==> config.mk <==
export PLATFORM = asap7
export DESIGN_NAME = cordic_ctrl
export DESIGN_NICKNAME = d
export VERILOG_FILES = /design/src/rtl/cordic_ctrl.sv
export SDC_FILE = /design/constraint.sdc
export NUM_CORES = 1
export LEC_CHECK = 0
export ABC_AREA = 1
export ABC_CLOCK_PERIOD_IN_PS = 450
export BUFFER_PORTS_ARGS = -buffer_cell BUFx3_ASAP7_75t_R
export CORE_ASPECT_RATIO = 1.25
export CORE_MARGIN = 0.5
export CORE_UTILIZATION = 45
export CORNER = BC
export CTS_BUF_LIST = BUFx4_ASAP7_75t_R BUFx8_ASAP7_75t_R
export DETAILED_ROUTE_END_ITERATION = 8
export GPL_ROUTABILITY_DRIVEN = 0
export PLACE_DENSITY = 0.68
export SYNTH_ARGS = -nofsm -noshare
export SYNTH_HDL_FRONTEND = slang
export SYNTH_SLANG_ARGS = --single-unit
export TNS_END_PERCENT = 10
==> constraint.sdc <==
# times in ps, capacitances in fF
create_clock -name clk -period 450 [get_ports clk]
set_clock_uncertainty 10 [all_clocks]
set_input_delay 22.5 -clock clk [delete_from_list [all_inputs] [get_ports clk]]
set_output_delay 22.5 -clock clk [all_outputs]
set_load 10 [all_outputs]
==> src/rtl/cordic_ctrl.sv <==
// cordic_ctrl - sequencing controller for an iterative CORDIC datapath.
//
// Accepts one operation at a time through a valid/ready handshake. It steers
// the datapath input mux and shift counter through the load, iterate and
// hold phases, then presents the result until the consumer takes it.
//
// Optional feature: define CORDIC_CTRL_ABORT_EN to add the abort input and
// the aborted output. With the macro undefined, neither port exists.
//
// Ports
//   clk           in   1  single clock, rising edge
//   reset_n       in   1  asynchronous active-low reset
//   start_valid   in   1  requester offers an operation
//   start_ready   out  1  operation accepted (IDLE only)
//   mode_in       in   1  0 = rotation, 1 = vectoring; sampled on acceptance
//   result_valid  out  1  datapath holds a finished result
//   result_ready  in   1  consumer takes the result
//   cordic_mode   out  1  latched mode for the datapath
//   in_mux_ctl    out  2  00 rot load, 10 vec load, 01 feedback, 11 hold
//   counter_rst   out  1  clears the datapath shift counter
//   counter_hold  out  1  freezes the datapath shift counter
//   iter_cnt      out  4  current micro-rotation index
//   abort         in   1  (CORDIC_CTRL_ABORT_EN) cancel the running operation
//   aborted       out  1  (CORDIC_CTRL_ABORT_EN) one-cycle cancel indication
//
// state | meaning
// IDLE  | waiting for start_valid; datapath held
// LOAD  | one cycle loading operands, shift counter cleared
// ITER  | NUM_ITER feedback cycles, iter_cnt counts 0..NUM_ITER-1
// DONE  | result presented until result_ready
module cordic_ctrl #(
  parameter int unsigned NUM_ITER = 8
) (
  input  logic       clk,
  input  logic       reset_n,
  input  logic       start_valid,
  output logic       start_ready,
  input  logic       mode_in,
  output logic       result_valid,
  input  logic       result_ready,
  output logic       cordic_mode,
  output logic [1:0] in_mux_ctl,
  output logic       counter_rst,
  output logic       counter_hold,
  output logic [3:0] iter_cnt
`ifdef CORDIC_CTRL_ABORT_EN
  ,
  input  logic       abort,
  output logic       aborted
`endif
);

  typedef enum logic [1:0] {
    S_IDLE = 2'd0,
    S_LOAD = 2'd1,
    S_ITER = 2'd2,
    S_DONE = 2'd3
  } state_t;

  localparam logic [3:0] LAST_ITER = 4'(NUM_ITER - 1);
  localparam logic [1:0] MUX_FEED  = 2'b01;
  localparam logic [1:0] MUX_HOLD  = 2'b11;

  state_t     r_state;
  logic       r_start_ready;
  logic       r_result_valid;
  logic       r_cordic_mode;
  logic [1:0] r_in_mux_ctl;
  logic       r_counter_rst;
  logic       r_counter_hold;
  logic [3:0] r_iter_cnt;
  logic       w_abort;

`ifdef CORDIC_CTRL_ABORT_EN
  logic r_aborted;
  assign w_abort = abort;
  assign aborted = r_aborted;
`else
  assign w_abort = 1'b0;
`endif

  always_ff @(posedge clk or negedge reset_n) begin
    if (!reset_n) begin
      r_state        <= S_IDLE;
      r_start_ready  <= 1'b1;
      r_result_valid <= 1'b0;
      r_cordic_mode  <= 1'b0;
      r_in_mux_ctl   <= MUX_HOLD;
      r_counter_rst  <= 1'b0;
      r_counter_hold <= 1'b1;
      r_iter_cnt     <= 4'd0;
`ifdef CORDIC_CTRL_ABORT_EN
      r_aborted      <= 1'b0;
`endif
    end else begin
`ifdef CORDIC_CTRL_ABORT_EN
      r_aborted <= 1'b0;
`endif
      case (r_state)
        S_IDLE: begin
          if (start_valid) begin
            r_state        <= S_LOAD;
            r_start_ready  <= 1'b0;
            r_cordic_mode  <= mode_in;
            // load select follows the mode being latched this same edge
            r_in_mux_ctl   <= {mode_in, 1'b0};
            r_counter_rst  <= 1'b1;
            r_counter_hold <= 1'b0;
            r_iter_cnt     <= 4'd0;
          end
        end
        S_LOAD, S_ITER: begin
          if (w_abort) begin
            r_state        <= S_IDLE;
            r_start_ready  <= 1'b1;
            r_in_mux_ctl   <= MUX_HOLD;
            r_counter_rst  <= 1'b0;
            r_counter_hold <= 1'b1;
`ifdef CORDIC_CTRL_ABORT_EN
            r_aborted      <= 1'b1;
`endif
          end else if (r_state == S_LOAD) begin
            r_state       <= S_ITER;
            r_in_mux_ctl  <= MUX_FEED;
            r_counter_rst <= 1'b0;
          end else if (r_iter_cnt == LAST_ITER) begin
            // index stays at the last value; cleared again on the next load
            r_state        <= S_DONE;
            r_result_valid <= 1'b1;
            r_in_mux_ctl   <= MUX_HOLD;
            r_counter_hold <= 1'b1;
          end else begin
            r_iter_cnt <= r_iter_cnt + 4'd1;
          end
        end
        S_DONE: begin
          if (result_ready) begin
            r_state        <= S_IDLE;
            r_result_valid <= 1'b0;
            r_start_ready  <= 1'b1;
          end
        end
        default: r_state <= S_IDLE;
      endcase
    end
  end

  assign start_ready  = r_start_ready;
  assign result_valid = r_result_valid;
  assign cordic_mode  = r_cordic_mode;
  assign in_mux_ctl   = r_in_mux_ctl;
  assign counter_rst  = r_counter_rst;
  assign counter_hold = r_counter_hold;
  assign iter_cnt     = r_iter_cnt;

endmodule

Yosys cells after proc, flatten, opt, wreduce, memory -nomap -nowiden --
Index checks and enable logic that the tools add are counted.
Operators by class: reduce and logical (&&, ||, !) cells 12, bitwise operators 1, $add $sub $neg 1, equal/unequal tests 11, multiplexer cells 23
Operators with widths (count):
- two-way mux 2 bit | 6
- two-way mux 4 bit | 3
- != test 2 bit, second input constant | 6
- AND reduction 3 bit | 4
- AND reduction 4 bit | 3
- one-hot mux 1 bit (2 select lines) | 4
- one-hot mux 4 bit (2 select lines) | 1
- two-way mux 1 bit | 7
- one-hot mux 2 bit (3 select lines) | 1
- adder 4 x 1 -> 4 bit, second input constant | 1
- equality test 2 bit, second input constant | 2
- equality test 4 x 3 -> 1 bit, second input constant | 1
- one-hot mux 2 bit (2 select lines) | 1
- nonzero test 2 bit | 2
- != test 3 bit, second input constant | 1
- equality test 2 x 1 -> 1 bit, second input constant | 1
- logical NOT 2 bit | 1
- AND reduction 2 bit | 1
- OR reduction 2 bit | 1
- inverter 1 bit | 1
Storage, ports and cells: register bits 13, input port bits 5, output and inout port bits 11, word-level logic and storage cells 56

Depth between registers and ports, before layout --
depth in word-level cells 4, gate-level depth with buffers 6, depth with buffers taken out 6

Worst setup path before layout --
Ideal clock, no wire load.
kind flip-flop to flip-flop, start point reg r_state[1], end point reg r_iter_cnt[1], in the netlist iter_cnt[1], arrival 143.1 ps, clock period less this slack 168.2 ps, setup time 15.1 ps, setup slack 281.8 ps, cell stages (with the launch flop) 7, path buffers 0, data required time 424.9 ps, cell sequence DFFASRHQNx1 > NAND2x2 > INVx4 > NOR2x1 > AND2x2 > OAI21x1 > NAND2x1
On the way: longest elaborated chain between the ends 4, elaborated cells on any way between the ends 10, classes of those cells 5 x eq/ne; 1 x mux; 4 x reduce/logical
RTL lines:
- start: declaration | line 64 | state_t r_state;
- start signal: assignment | line 84 | r_state <= S_IDLE;
- start signal: assignment | line 102 | r_state <= S_LOAD;
- start signal: assignment | line 114 | r_state <= S_IDLE;
- equality test 2 x 1 -> 1 bit or equality test 2 bit (tied branches) | line 99, 122
- OR reduction 2 bit | line 99 | case (r_state)
- != test 2 bit (no line) or nonzero test 2 bit (tied branches)
- AND reduction 4 bit (no line)
- end signal: assignment | line 133 | r_iter_cnt <= r_iter_cnt + 4'd1;
- end: declaration | line 71 | logic [3:0] r_iter_cnt;
Parallel ways exist; a longest one is shown, timed or not. A chain may end at the register's enable or synchronous reset.

Final worst setup path --
Same ends and word-level chain as after synthesis.

==> metrics.md <==
| Metric | Value |
|---|---|
| Outcome | `finished, final reports clean` |
| Core ar. | `21.9 sq um` |
| Storage element area | `4.93 sq um` |
| # nets final | `113` |
| Final core occ | `64.4%` |
| CP required | `463 ps` |
| Worst Setup End Kind | `flip-flop` |
| Clk buf depth | `2` |
| DRC | `0` |
| Starting Density | `47.8%` |
| RSZ-0062 raised after global routing | `false` |
| First-pass GRT wire length | `261 um` |
| Pwr dens | `22,600 nW/um^2` |
| Synth area leaders | `DFFASRHQNx1, OAI21x1, NAND2x2` |
| Die width | `5.31 um` |
| Area of the multi-input gates | `4.58 sq um` |
| Iter 0 DRT Violations | `19` |
| Cells after synthesis | `72` |
| I/O pins | `16` |
| Fillcell total | `122` |
| Clk sink count | `13` |
| Class of the worst hold path | `primary input to flip-flop` |
| Root Buffer | `BUFx4` |
| Max Slew Vio Count | `0` |
| Fin Setup TNS | `0 ps` |
| Largest net degree at the start of global routing | `14` |
| Syn avg cell area | `0.145 sq um` |
| I/O Buffers | `15` |
| Post-synth cell types | `18` |
| Final hold viol count | `0` |
| Vias in the first global route | `676` |
| Reg clk slew, reported paths | `12 ps` |
| Critical path cell sequence | `NOR2x1 -> NOR2x1 -> AND2x2 -> OAI21x1 -> NAND2x1` |
| Slew headroom | `80.8%` |
| DR pass1 iterations | `2` |
| CP arrival | `190 ps` |
| GR Overflow Total | `0` |
| Fin cells | `145` |
| DR vias/cell | `4.61` |
| Most frequent CP cell | `NOR2x1` |
| Antenna Nets Post-Route | `0` |
| CP max stage delay | `65 ps` |
| Final setup viols | `0` |
| Worst vdd ir | `5660 uV` |
| Crit path max fanout | `5` |
| Minimum clock period | `177 ps` |
| Area grow syn2layout | `34.9%` |
| TritonCTS buffer count | `3` |
| FMAX | `5640 MHz` |
| Pwr Total | `318 uW` |
| WHS | `0.740 ps` |
| Seq/Total Area, Yosys | `47.1%` |
| Full die area | `33.9 sq um` |
| Site Rows | `19` |
| Final cycle utilization of the critical path | `39.4%` |
| CTS tree | `built` |
| Post-synth top area cell | `DFFASRHQNx1` |
| YS warnings | `1` |
| Pleak | `6.61 nW` |
| N_diodes | `0` |
| Inst Count DP | `137` |
| Most frequent cells in the layout | `BUFx3, DFFASRHQNx1, TIEHIx1` |
| DIE HEIGHT | `6.39 um` |
| Skew-Pair Late Insertion Delay | `36 ps` |
| Most common cell after layout, fill and taps aside | `BUFx3` |
| Fraction of layout cells with a size suffix above 1 | `37.4%` |
| Seq cells post-synth | `13` |
| CP Launch Type | `flip-flop` |
| Path type of the worst setup path | `flip-flop to flip-flop` |
| Least-Margin Pin Slew | `61.3 ps` |
| Max-cap check violation count | `0` |
| Vias post-DR | `669` |
| CP max-delay cell | `DFFASRHQNx1` |
| Post-Synthesis Cell Area | `10.5 sq um` |
| Final wirelength | `154 um` |
| Routed wire per std cell | `1.06 um` |
| Detailed placement HPWL | `130 um` |
| Gr usage total | `6.29%` |
| H-tree depth | `1` |
| Synth top area share | `47.1%` |
worst max-delay path, delay by kind of cell, from the launching register on:
family           cells  cell delay, ps
flip-flops           1              65
AO/OA/AOI/OAI        1               8
AND/OR/NAND/NOR      4              79
power breakdown:
part	internal, mW	switching [mW]	total (mW)
Sequential	0.0654	0.0204	0.0858
Clock	0.0211	0.0136	0.0348
Combinational	0.0657	0.132	0.198
Total	0.152	0.166	0.318
layout make-up:
type | count | area share [%]
Clock buffer | 4 | 2.90
Inverter | 17 | 6.41
Multi-Input combinational cell | 41 | 32.5
Sequential cell | 13 | 35.0
Tap cell | 38 | 7.86
Tie cell | 13 | 4.03
Timing Repair Buffer | 19 | 11.4
path summary, 6_finish.rpt:
kind                              startpoint       endpoint  slack [ps]  depth (start not counted)
worst min-delay path             start_valid    cordic_mode         0.7                          3
min in group asynchronous            reset_n    iter_cnt[1]           2                          3
worst max register to register    r_state[1]    iter_cnt[1]         273                          5
max in group asynchronous            reset_n  in_mux_ctl[1]         402                          3
worst min register to register  result_valid   result_valid          28                          1
worst max-delay path              r_state[1]    iter_cnt[1]         273                          5
synthesized netlist by cell type:
cell type	number
AND2x2	4
AND3x1	1
AO21x1	4
AOI21x1	5
AOI22x1	1
DFFASRHQNx1	13
INVx1	12
INVx2	2
INVx4	3
NAND2x1	3
NAND2x2	5
NAND3x1	1
NOR2x1	5
NOR3x1	2
OAI21x1	7
OR2x2	2
TIEHIx1	1
XOR2x2	1
state kept, by name, indices dropped and copies added (netlist names):
register,count
counter_rst,1
result_valid,1
iter_cnt,4
r_state,2
cordic_mode,1
counter_hold,1
in_mux_ctl,2
start_ready,1
repair_timing:
item	CTS	global route
resized for setup	0	0
endpoints found under the hold margin	16	0
hold buffers	4	0
setup buffers	0	0
endpoints found under the setup margin	0	0
layer usage:
| metal | part of all wire, % | track usage (%) | routed length, um | vias up |
|---|---|---|---|---|
| M6 | 0 | 0 | 0 | 0 |
| M5 | 6.5 | 4.30 | 10 | 0 |
| M2 | 34 | 12.0 | 53 | 356 |
| M7 | 0 | 0 | 0 | - |
| M4 | 5.2 | 1.79 | 8 | 13 |
| M1 | - | - | - | 276 |
| M3 | 53 | 12.9 | 82 | 24 |
logic make-up after synthesis:
logic type	share of synthesized area, %
flops	47.1
other cells	0.418
simple gates	24.1
compound gates	18.1
buf+inv	8.65
xor+xnor	1.53
metrics by stage:
step	setup slack [ps]	cell area, sq um
3_3_place_gp	276	13.4
2_1_floorplan	282	11.0
3_5_place_dp	274	13.4
4_1_cts	271	14.1
6_report	273	14.1
5_1_grt	269	14.1
(Power assumes the default switching activity.)
